--- src/rtl/cdc_handshake_rx.sv ---
// Destination-side receiver of a four-phase req/ack handshake.
// Synchronizes req into Bclk, captures Din once the request is seen, and returns a registered level ack.
module cdc_handshake_rx #(
  parameter int SYNC_STAGES = 2
) (
  input  logic       Bclk,
  input  logic       reset,
  input  logic       req,
  input  logic [3:0] Din,
  output logic       ack,
  output logic [3:0] Dout,
  output logic       valid,
  output logic [7:0] count,
  output logic       busy
);

  typedef enum logic [1:0] {
    IDLE    = 2'd0,
    CAPTURE = 2'd1,
    ACK     = 2'd2
  } state_t;

  state_t                 state_q, state_d;
  logic [SYNC_STAGES-1:0] sync_q, sync_d;
  logic                   req_s;
  logic                   ack_q, ack_d;
  logic                   valid_q, valid_d;
  logic                   busy_q, busy_d;
  logic [3:0]             dout_q, dout_d;
  logic [7:0]             count_q, count_d;

  function automatic logic [7:0] sat_inc(input logic [7:0] v);
    if (v == 8'hFF) begin
      return v;
    end else begin
      return v + 8'd1;
    end
  endfunction

  // Only the last synchronizer stage is allowed to reach the FSM.
  assign req_s  = sync_q[SYNC_STAGES-1];
  assign sync_d = {sync_q[SYNC_STAGES-2:0], req};

  // Next-state and output-register logic.
  always_comb begin
    state_d = state_q;
    ack_d   = ack_q;
    valid_d = 1'b0;
    dout_d  = dout_q;
    count_d = count_q;
    case (state_q)
      IDLE: begin
        ack_d = 1'b0;
        if (req_s) begin
          state_d = CAPTURE;
        end else begin
          state_d = IDLE;
        end
      end
      CAPTURE: begin
        // Din is stable here: the sender holds it until it sees ack.
        state_d = ACK;
        dout_d  = Din;
        valid_d = 1'b1;
        ack_d   = 1'b1;
        count_d = sat_inc(count_q);
      end
      ACK: begin
        if (req_s) begin
          state_d = ACK;
          ack_d   = 1'b1;
        end else begin
          state_d = IDLE;
          ack_d   = 1'b0;
        end
      end
      default: begin
        state_d = IDLE;
        ack_d   = 1'b0;
      end
    endcase
    busy_d = (state_d != IDLE);
  end

  // State, synchronizer and output registers.
  always_ff @(posedge Bclk) begin
    if (reset) begin
      state_q <= IDLE;
      sync_q  <= '0;
      ack_q   <= 1'b0;
      valid_q <= 1'b0;
      busy_q  <= 1'b0;
      dout_q  <= 4'b0000;
      count_q <= 8'd0;
    end else begin
      state_q <= state_d;
      sync_q  <= sync_d;
      ack_q   <= ack_d;
      valid_q <= valid_d;
      busy_q  <= busy_d;
      dout_q  <= dout_d;
      count_q <= count_d;
    end
  end

  assign ack   = ack_q;
  assign valid = valid_q;
  assign busy  = busy_q;
  assign Dout  = dout_q;
  assign count = count_q;

endmodule
--- config.mk ---
export PLATFORM = asap7
export DESIGN_NAME = cdc_handshake_rx
export DESIGN_NICKNAME = d
export VERILOG_FILES = /design/src/rtl/cdc_handshake_rx.sv
export SDC_FILE = /design/constraint.sdc
export NUM_CORES = 1
export LEC_CHECK = 0
export BUFFER_PORTS_ARGS = -buffer_cell BUFx3_ASAP7_75t_R
export CAP_MARGIN = 20
export CORE_MARGIN = 1
export CORE_UTILIZATION = 45
export CORNER = BC
export DETAILED_ROUTE_END_ITERATION = 10
export PLACE_DENSITY = 0.73
export SLEW_MARGIN = 20
export SYNTH_ARGS = -nofsm -noshare
export SYNTH_HDL_FRONTEND = slang
export SYNTH_SLANG_ARGS = --single-unit
--- constraint.sdc ---
# times in ps, capacitances in fF
create_clock -name Bclk -period 162 [get_ports Bclk]
set_clock_uncertainty 10 [all_clocks]
set_input_delay 24.3 -clock Bclk [delete_from_list [all_inputs] [get_ports Bclk]]
set_output_delay 24.3 -clock Bclk [all_outputs]
set_load 2 [all_outputs]
After elaboration in Yosys (flattened, before gate mapping)
Index checks and enable logic that the tools add are counted.

storage, ports and cells
  register bits after elaboration = 19
  logic and storage cells = 21
  output and inout bits = 15
  input bits = 7

cells by class
  equal/unequal tests = 3
  bitwise operators = 1
  mux-type cells = 6
  add/sub/neg operators = 1
  reduce and logical (&&, ||, !) cells = 3

operators by type and width
  operator             number
  $add 8x1->8 const B  1
  $eq 8x8->1 const B   1
  $pmux 2 s3           1
  $mux 1               3
  $eq 2x1->1 const B   1
  $eq 2x2->1 const B   1
  $logic_not 2->1      1
  $mux 2               1
  $pmux 1 s2           1
  $reduce_and 2->1     1
  $reduce_bool 2->1    1
  $not 1->1            1

Longest topological paths before layout
Gate-level depths: netlist of run 1.

  depth after elaboration = 3
  mapped depth = 5
  mapped depth without buffers = 4

Worst setup path before layout of run 1
Ideal clock, no wire load.

  path type = register to register
  start point = reg count_q[3], in the netlist count[3]
  end point = reg count_q[7], in the netlist count[7]
  path buffers = 0
  path slack = -7.3 ps
  data required time = 137.7 ps
  stages on the path, launching flop included = 5
  period minus slack after synthesis = 169.3 ps
  arrival time = 145.1 ps
  setup time = 14.3 ps
  path through = DFFHQNx1 -> OR3x1 -> OR5x1 -> OR3x1 -> AOI21x1

on the way
  longest elaborated chain between the ends = 3
  elaborated cells between the ends (all ways) = 4
  those cells by class = add/sub: 1; eq/ne: 1; bitwise: 1; reduce/logical: 1

RTL lines
  item                                                                 line  RTL
  start: declaration                                                   30    logic [7:0] count_q, count_d;
  start signal: assignment                                             102   count_q <= count_d;
  parallel branches: the longest is 3 deep, another holds $add 8x1->8  --

Several ways; the timed one is not identified.
A chain may end at the register's enable or synchronous reset.

Worst setup path in the final report of run 1
  start point = reg count_q[2], in the netlist count[2]
  end point = reg count_q[7], in the netlist count[7]

Same word-level chain as after synthesis.

==> out/metrics.yaml, run 1 <==
status:
  run_status: "complete, no violations"
power:
  p_leak_nw: 10.5
  finalPower_mw: 0.297
  max-vdd-ir-drop_v: 0.00611
  power_density_mw_per_mm2: 18900
synth:
  synth.distinct_cells: 18
  synth_area_per_cell_um2: 0.130
  synthTopCellsByArea: "DFFHQNx1, OA211x2, INVx1"
  yosysWarnings: 1
  synth_area_um2: 11.2
  syn_inst: 86
  synthSimpleGateAreaFrac_pct: 17.2
  synth_xor_area_share_pct: 0
  syn_nets: 93
  ys_seq_elements: 19
  async_reset_ff_share_pct: 0
  synth-compound-area-share_pct: 23.9
  synth_top_area_share_pct: 49.4
  post-synth-top-area-cell: "DFFHQNx1"
  synth_most_common_cell: "DFFHQNx1"
  synth_top_cells_by_count: "DFFHQNx1, INVx1, AO21x1, OA211x2"
  synth_fa_ha_area_share_pct: 0
  synth_comb_area_leader: "compound AO/OA/AOI/OAI gates"
  seq_area_frac_synth_pct: 49.4
  yosys_most_used_dff: "DFFHQNx1"
clock_network:
  insertion_delay_ps: 33
  h-tree-depth: 1
  cts_buffer_depth: 2
  cts_tree: "done"
  numCtsBuffers: 3
  cts.sinks: 19
  cts.root.buffer_cell: "BUFx2"
  clkTransAtPathRegs_ps: 23
sta:
  grt_setup_unrepaired: "true"
  relSlewSlack_pct: 84.8
  report.final.slew_viol_count: 0
  fmax_mhz: 6330
  finalSetupViolations: 0
  period_share_pct: 97.5
  final_hold_viol_count: 0
  setup_ws_ps: 4.04
  tightest_slew_ps: 48.7
  finalSetupTns_ps: 0
  fin_hold_ws_ps: 2.32
  fin_crit_ps: 158
setup_path:
  critPathRequiredTime_ps: 179
  crit_fanout: 4
  critPathKind: "register to register"
  slowest_stage: "OR5x1"
  crit_family: "simple AND/OR/NAND/NOR gates"
  path_buf_inv: 0
  max_stage_delay_ps: 42
  startpoint_type: "register"
  crit_path_frequent_cell: "OR3x1"
  cp-end-kind: "register"
  crit_chain: "OR3x1 -> OR5x1 -> OR3x1 -> AOI21x1"
  cp.arrival_ps: 175
route:
  wl_m2_um: 78
  routed_wl_um: 188
  dr_wl_m3_um: 84
  route.m4.wl_um: 11
  wl_per_cell_um: 1.15
  vias_per_cell: 5.07
  vias: 827
  dr.first_iter.drc_count: 26
  drt_pass1_iterations: 4
  drtAntennaViolNets: 0
  drc: 0
final_layout:
  fin_cells: 163
  final_area_um2: 15.7
  drive_gt1_share_pct: 43.3
  area_growth_pct: 40.3
  num-nets-final: 135
  utilization_pct: 65.9
  n_antenna_cell: 0
floorplanning:
  dieArea_um2: 48.9
  core_area_um2: 23.9
  die_h_um: 6.99
  ios: 22
  row_count: 18
  initial_core_util_pct: 46.9
  die_w_um: 6.99
placement:
  dp_slack_ps: 0.911
  port_buffers: 21
  hpwl_um: 140
  place_congestion: 0.466
  dp_cells: 151
  dpl_cell_area_um2: 14.8
hold_path:
  min_path_type: "input pin to register"
global_route:
  grt_busiest_layer: "M2"
  grt_max_degree: 12
  use_m3_pct: 8.86
  grtUsagem4_pct: 1.94
  grt_pass1_vias: 825
  globalRouteOverflowTotal: 0
  track_usage_pct: 5.26
  grt_first_pass_wirelength_um: 332
  grt_use_m2_pct: 11.7
job:
  cap_violations: 0
[metal layers]
metal | vias to the layer above | share of wire (%)
M1 | 368 | -
M5 | 0 | 7.4
M2 | 405 | 41
M7 | - | 0
M4 | 17 | 5.9
M3 | 37 | 45
M6 | 0 | 0
[registers in the layout, indices dropped and copies added, names as in the netlist]
signal,cells
sync_q,2
busy,1
ack,1
state_q,2
count,8
Dout,4
valid,1
[worst paths after layout]
path,startpoint,endpoint,slack (ps),cells past startpoint
hold / removal,reset,count[7],2,3
hold reg to reg,sync_q[0],sync_q[1],24,1
setup / recovery,count[2],count[7],4,4
setup reg to reg,count[2],count[7],4,4
[cell usage in the layout, fill, tap and decap left out, types with 4 or more instances in the layout]
cell,n
AO21x1,7
AOI21x1,4
BUFx2,11
BUFx3,33
DFFHQNx1,19
INVx1,18
NOR2x1,6
OA211x2,7
OR3x1,6
[report_power, final]
group | switching, mW | leakage, nW | internal [mW]
sequential | 0.00194 | 3.12 | 0.180
combinational | 0.0122 | 7.19 | 0.0165
clock | 0.0536 | 0.174 | 0.0331
total | 0.0678 | 10.5 | 0.229
[worst register-to-register path, stage delays in order, from the launching register on]
cell and delay, ps:
DFFHQNx1 41, OR3x1 25, OR5x1 42, OR3x1 25
AOI21x1 9
[layout make-up]
| class | instances | area (µm²) |
|---|---|---|
| well taps | 36 | 1.05 |
| flip-flops and latches | 19 | 5.54 |
| clock buffers | 4 | 0.292 |
| inverters | 19 | 0.846 |
| multi-input cells | 45 | 4.61 |
| repair buffers | 40 | 3.40 |
| fillers | 144 | 8.15 |
[timing repair]
item                                    4_1_cts  5_1_grt
hold buffers                                  6        1
resized for setup                             0        0
endpoints found under the hold margin        12        1
endpoints found under the setup margin        0        2
setup buffers                                 0        1
[cell families (layout without fill, tap and decap cells)]
group,count (synthesis),in the layout
simple gates,21,21
flops,19,19
buf+inv,22,63
compound gates,24,24
No activity file was read; power rests on OpenSTA's default activity.
==> run 2, diff against run 1 <==
Settings changed: ABC_AREA set to 1, PLACE_DENSITY 0.73 to 0.71.
Clock period 162 ps to 125 ps, I/O delays scaled along.
==> run 2 against run 1 <==
Utilization rose by 9.1 points. Critical endpoint is now count[4]. Worst hold slack better by 3.9 ps. Highest routed layer unchanged. The run now ends with negative setup slack unresolved. Critical path depth did not move. Sequential share of layout area fell by 10 points. Worst setup slack got worse by 34 ps. Cell count is 30% higher. Wire length increased by 34%.
==> out/metrics.yaml, run 2 <==
status:
  run_status: "finished, violations left"
  violations: "negative setup slack"
setup_path:
  crit_fanout: 2
  critPathRequiredTime_ps: 96
  cp-end-kind: "primary output"
  slowest_stage: "DFFHQNx1"
  critPathKind: "register to primary output"
  max_stage_delay_ps: 44
  crit_path_frequent_cell: "BUFx3"
  cp.arrival_ps: 127
  crit_start: "count[4]"
  crit_chain: "BUFx3 -> INVx2 -> BUFx3 -> BUFx6f"
  startpoint_type: "register"
  reg2reg_depth: 5
  r2r-start: "count[0]"
final_layout:
  final_cell_mix: "BUFx3, DFFHQNx1, NOR2x2, BUFx2, BUFx6f"
  layout_commonest_cell: "BUFx3"
  largest_reg_flops: 8
  n_antenna_cell: 0
  num-nets-final: 180
  drive_gt1_share_pct: 68.6
  area_growth_pct: 60.9
job:
  cap_violations: 0
floorplanning:
  dieArea_um2: 57.0
  die_w_um: 7.55
  initial_core_util_pct: 46.6
  ios: 22
  core_area_um2: 29.7
  die_h_um: 7.55
  row_count: 20
global_route:
  track_usage_pct: 5.84
  grt_first_pass_wirelength_um: 432
  grt_max_degree: 12
  grt_pass1_vias: 1019
  globalRouteOverflowTotal: 0
sta:
  finalSetupViolations: 24
  fin_hold_ws_ps: 6.25
  tightest_slew_ps: 42.2
  grt_setup_unrepaired: "true"
  setup_ws_ps: -30.3
  period_share_pct: 124
  fmax_mhz: 6440
  relSlewSlack_pct: 86.8
  final_hold_viol_count: 0
  report.final.slew_viol_count: 0
  fin_crit_ps: 155
synth:
  yosysWarnings: 1
  synth_top_cells_by_count: "DFFHQNx1, INVx1, NAND2x1, NOR2x1, OA21x2"
  yosys_most_used_dff: "DFFHQNx1"
  syn_nets: 111
  synth_area_um2: 13.9
  post-synth-top-area-cell: "DFFHQNx1"
  synth_top_area_share_pct: 40.0
  synthTopCellsByArea: "DFFHQNx1, NOR2x2, OA21x2"
  synth_most_common_cell: "DFFHQNx1"
  ys_seq_elements: 19
  syn_inst: 104
  synth.distinct_cells: 21
  async_reset_ff_share_pct: 0
  synth_area_per_cell_um2: 0.133
  seq_area_frac_synth_pct: 40.0
power:
  finalPower_mw: 0.449
  p_leak_nw: 17.4
  power_density_mw_per_mm2: 20100
  pwr-share-clk_pct: 35.6
  p_switching_mw: 0.0991
  combinationalPowerShare_pct: 11.9
  seqPwrFrac_pct: 52.5
  switching_share_pct: 22.0
  internal_power_mw: 0.350
  max-vdd-ir-drop_v: 0.0125
placement:
  place_congestion: 0.462
  port_buffers: 21
  hpwl_um: 188
clock_network:
  h-tree-depth: 1
  cts.root.buffer_cell: "BUFx2"
  insertion_delay_ps: 34
  cts_tree: "done"
  cts.sinks: 19
  numCtsBuffers: 3
  clkTransAtPathRegs_ps: 25
  cts_buffer_depth: 2
route:
  drtAntennaViolNets: 0
  drc: 0
  routed_wl_um: 252
  vias_per_cell: 4.89
  route.m4.wl_um: 15
  wl_per_cell_um: 1.19
  vias: 1036
  drt_pass1_iterations: 2
  dr.first_iter.drc_count: 7
  wl_m2_um: 104
  dr_wl_m3_um: 123
hold_path:
  whs_path_depth: 4
  worstHoldStart: "reset"
  min_path_type: "input pin to register"
==> run 2: cell types whose count changed in the layout (fill, tap and decap cells not counted), moves of 8 or more <==
cell,previous run,this run
BUFx6f,0,10
INVx2,1,9
INVx1,18,9
BUFx3,33,49
NOR2x2,0,10
==> run 2: logic make-up after synthesis <==
| family | synth area share [%] |
|---|---|
| and+or+nand+nor | 33.0 |
| AOI/OAI and AO/OA | 19.0 |
| buffers and inverters | 7.99 |
| DFF | 40.0 |
==> run 2: layout make-up <==
cell class,instances,area [µm²]
clock buffers,4,0.452
fillers,137,7.44
inverters,19,0.991
multi-input cells,64,7.87
flip-flops and latches,19,5.57
well taps,40,1.17
repair buffers,66,6.25
==> run 2: worst max-delay path: cells and delay by family, from the launching register on <==
family,cells,cell delay (ps)
buf+inv,4,48
flops,1,44
==> run 2: metrics by stage <==
stage	instances	instance area [µm²]	setup WS [ps]	util, %	setup TNS [ps]
finish	212	22.3	-30.3	75.0	-343
floorplan	104	14.3	-23.6	-	-177
global route	212	22.3	-33.5	75.0	-451
global placement	184	19.2	-20.9	64.4	-225
CTS	208	21.9	-30.1	73.6	-322
detailed placement	184	19.2	-22.4	64.4	-245
==> run 2: worst paths after layout <==
kind | to | slack, ps
worst max-delay path | count[4] | -30
worst min-delay path | count[7] | 6
worst max register to register | count[0] | -19
worst min register to register | sync_q[1] | 24
==> run 2: what timing repair did <==
action                                  in CTS  in global routing
setup buffers                               14                  4
pin swaps                                   16                  8
endpoints found under the setup margin      27                 27
endpoints found under the hold margin        9                  0
resized for setup                           19                  0
hold buffers                                 7                  0
==> run 2: per-layer routing <==
layer  track usage, %  vias up  part of all wire (%)
M1                  -      454                     -
M2               12.7      533                    41
M3               11.8       36                    49
M4               1.94       13                   6.0
M5               1.98        0                   3.6
M6                  0        0                     0
M7                  0        -                     0
==> run 2: power by group through the flow <==
stage	logic, mW	clock network, mW	registers [mW]
floorplan	0.0256	0	0.245
global placement	0.0439	0	0.245
detailed placement	0.0443	0	0.245
CTS	0.0529	0.161	0.236
global route	0.0558	0.165	0.236
finish	0.0535	0.160	0.236
==> run 3, diff against run 2 <==
Settings changed: ABC_AREA 1 to not set, HOLD_SLACK_MARGIN set to 10.0, PLACE_DENSITY 0.71 to 0.73.
==> run 3 against run 2 <==
Highest routed layer unchanged. Die area fell by 14%. Largest power group unchanged. Fmax decreased by 1.1%. The run still ends with negative setup slack unresolved. Flip-flop and latch count is the same.
==> out/metrics.yaml, run 3 (synthesized netlist as in run 1, its figures left out) <==
route:
  vias_per_cell: 5.19
  dr.first_iter.drc_count: 15
  wl_per_cell_um: 1.18
  dr_wl_m3_um: 112
  drc: 0
  routed_wl_um: 217
  drt_pass1_iterations: 2
  top_layer: "M5"
  route.m4.wl_um: 14
  drtAntennaViolNets: 0
  wl_m2_um: 84
  vias: 955
sta:
  period_share_pct: 126
  setup_ws_ps: -32.0
  report.final.slew_viol_count: 0
  final_hold_viol_count: 0
  tightest_slew_ps: 52.4
  fin_crit_ps: 157
  fmax_mhz: 6370
  finalSetupViolations: 23
  finalSetupTns_ps: -320
  relSlewSlack_pct: 83.6
  grt_setup_unrepaired: "true"
  fin_hold_ws_ps: 15.7
placement:
  hpwl_um: 141
  port_buffers: 21
  place_congestion: 0.474
  dp_cells: 154
  dp_slack_ps: -35.8
  dpl_cell_area_um2: 15.2
status:
  violations: "negative setup slack"
  run_status: "finished, violations left"
setup_path:
  critPathKind: "register to register"
  crit_fanout: 4
  rrSetupSlack_ps: -32
  r2r-start: "count[3]"
  cp-end-kind: "register"
  r2r-end: "count[7]"
  cp.arrival_ps: 171
  critPathRequiredTime_ps: 139
  reg2reg_depth: 4
  startpoint_type: "register"
clock_network:
  h-tree-depth: 1
  cts_tree: "done"
  insertion_delay_ps: 34
  cts.root.buffer_cell: "BUFx2"
  cts_buffer_depth: 2
  numCtsBuffers: 3
  clkTransAtPathRegs_ps: 24
  cts.sinks: 19
floorplanning:
  dieArea_um2: 48.9
  core_area_um2: 23.9
  row_count: 18
  die_w_um: 6.99
  die_h_um: 6.99
  initial_core_util_pct: 46.9
  ios: 22
final_layout:
  fin_cells: 184
  utilization_pct: 75.2
  area_growth_pct: 60.2
  layout_commonest_cell: "BUFx3"
  final_cell_mix: "BUFx3, DFFHQNx1, BUFx2, INVx2, INVx1"
  num-nets-final: 156
  final_area_um2: 18.0
  largest_reg_flops: 8
  n_antenna_cell: 0
  fillers: 122
  drive_gt1_share_pct: 58.8
power:
  finalPower_mw: 0.396
  pwr-share-clk_pct: 28.3
  p_switching_mw: 0.0906
  combinationalPowerShare_pct: 12.2
  switching_share_pct: 22.9
  seqPwrFrac_pct: 59.5
  power_density_mw_per_mm2: 22000
  p_leak_nw: 13.4
  max-vdd-ir-drop_v: 0.00992
  internal_power_mw: 0.305
global_route:
  grt_first_pass_wirelength_um: 367
  track_usage_pct: 5.73
  globalRouteOverflowTotal: 0
  grt_max_degree: 12
  grt_pass1_vias: 898
hold_path:
  whs_path_depth: 4
  min_path_type: "input pin to register"
  worstHoldStart: "Din[0]"
  worstHoldEndpoint: "Dout[0]"
job:
  cap_violations: 0
## run 3: cell type report
| cell class | instances | area (µm²) | area share (%) |
|---|---|---|---|
| Tap cell | 36 | 1.05 | 5.84 |
| Timing Repair Buffer | 61 | 5.38 | 30.0 |
| Inverter | 19 | 0.977 | 5.44 |
| Sequential cell | 19 | 5.54 | 30.8 |
| Multi-Input combinational cell | 45 | 4.72 | 26.3 |
| Clock buffer | 4 | 0.292 | 1.62 |
## run 3: what timing repair did
action / 4_1_cts / 5_1_grt
gates cloned: 0 / 0
endpoints found under the setup margin: 22 / 27
hold buffers: 13 / 0
resized for setup: 10 / 3
hold endpoints to repair: 16 / 0
pin swaps: 8 / 9
setup buffers: 10 / 6
## run 3: worst max path at each step
stage                           to  slack (ps)  cells after the start      from
final                     count[7]         -32                      4  count[3]
after global routing      count[7]         -35                      4  count[3]
after CTS                 count[7]         -36                      4  count[4]
after detailed placement  count[6]         -36                      4  count[3]
after global placement    count[7]         -34                      4  count[4]
after floorplan           count[7]         -44                      4  count[3]
## run 3: power by group through the flow
stage	Combinational (mW)	Clock [mW]	Sequential [mW]
2_1_floorplan	0.0204	0	0.245
3_3_place_gp	0.0342	0	0.245
3_5_place_dp	0.0345	0	0.245
4_1_cts	0.0457	0.111	0.236
5_1_grt	0.0505	0.118	0.236
6_report	0.0485	0.112	0.236
## run 3: critical path: stages (launching register included)
cell      delay (ps)
DFFHQNx1          41
OR3x1             25
OR5x1             38
OR3x1             24
AOI21x1            9
## run 3: layer usage
metal	vias to the layer above	track usage, %
M1	410	-
M2	486	11.5
M3	42	12.1
M4	17	2.70
M5	0	1.64
M6	0	0
M7	-	0
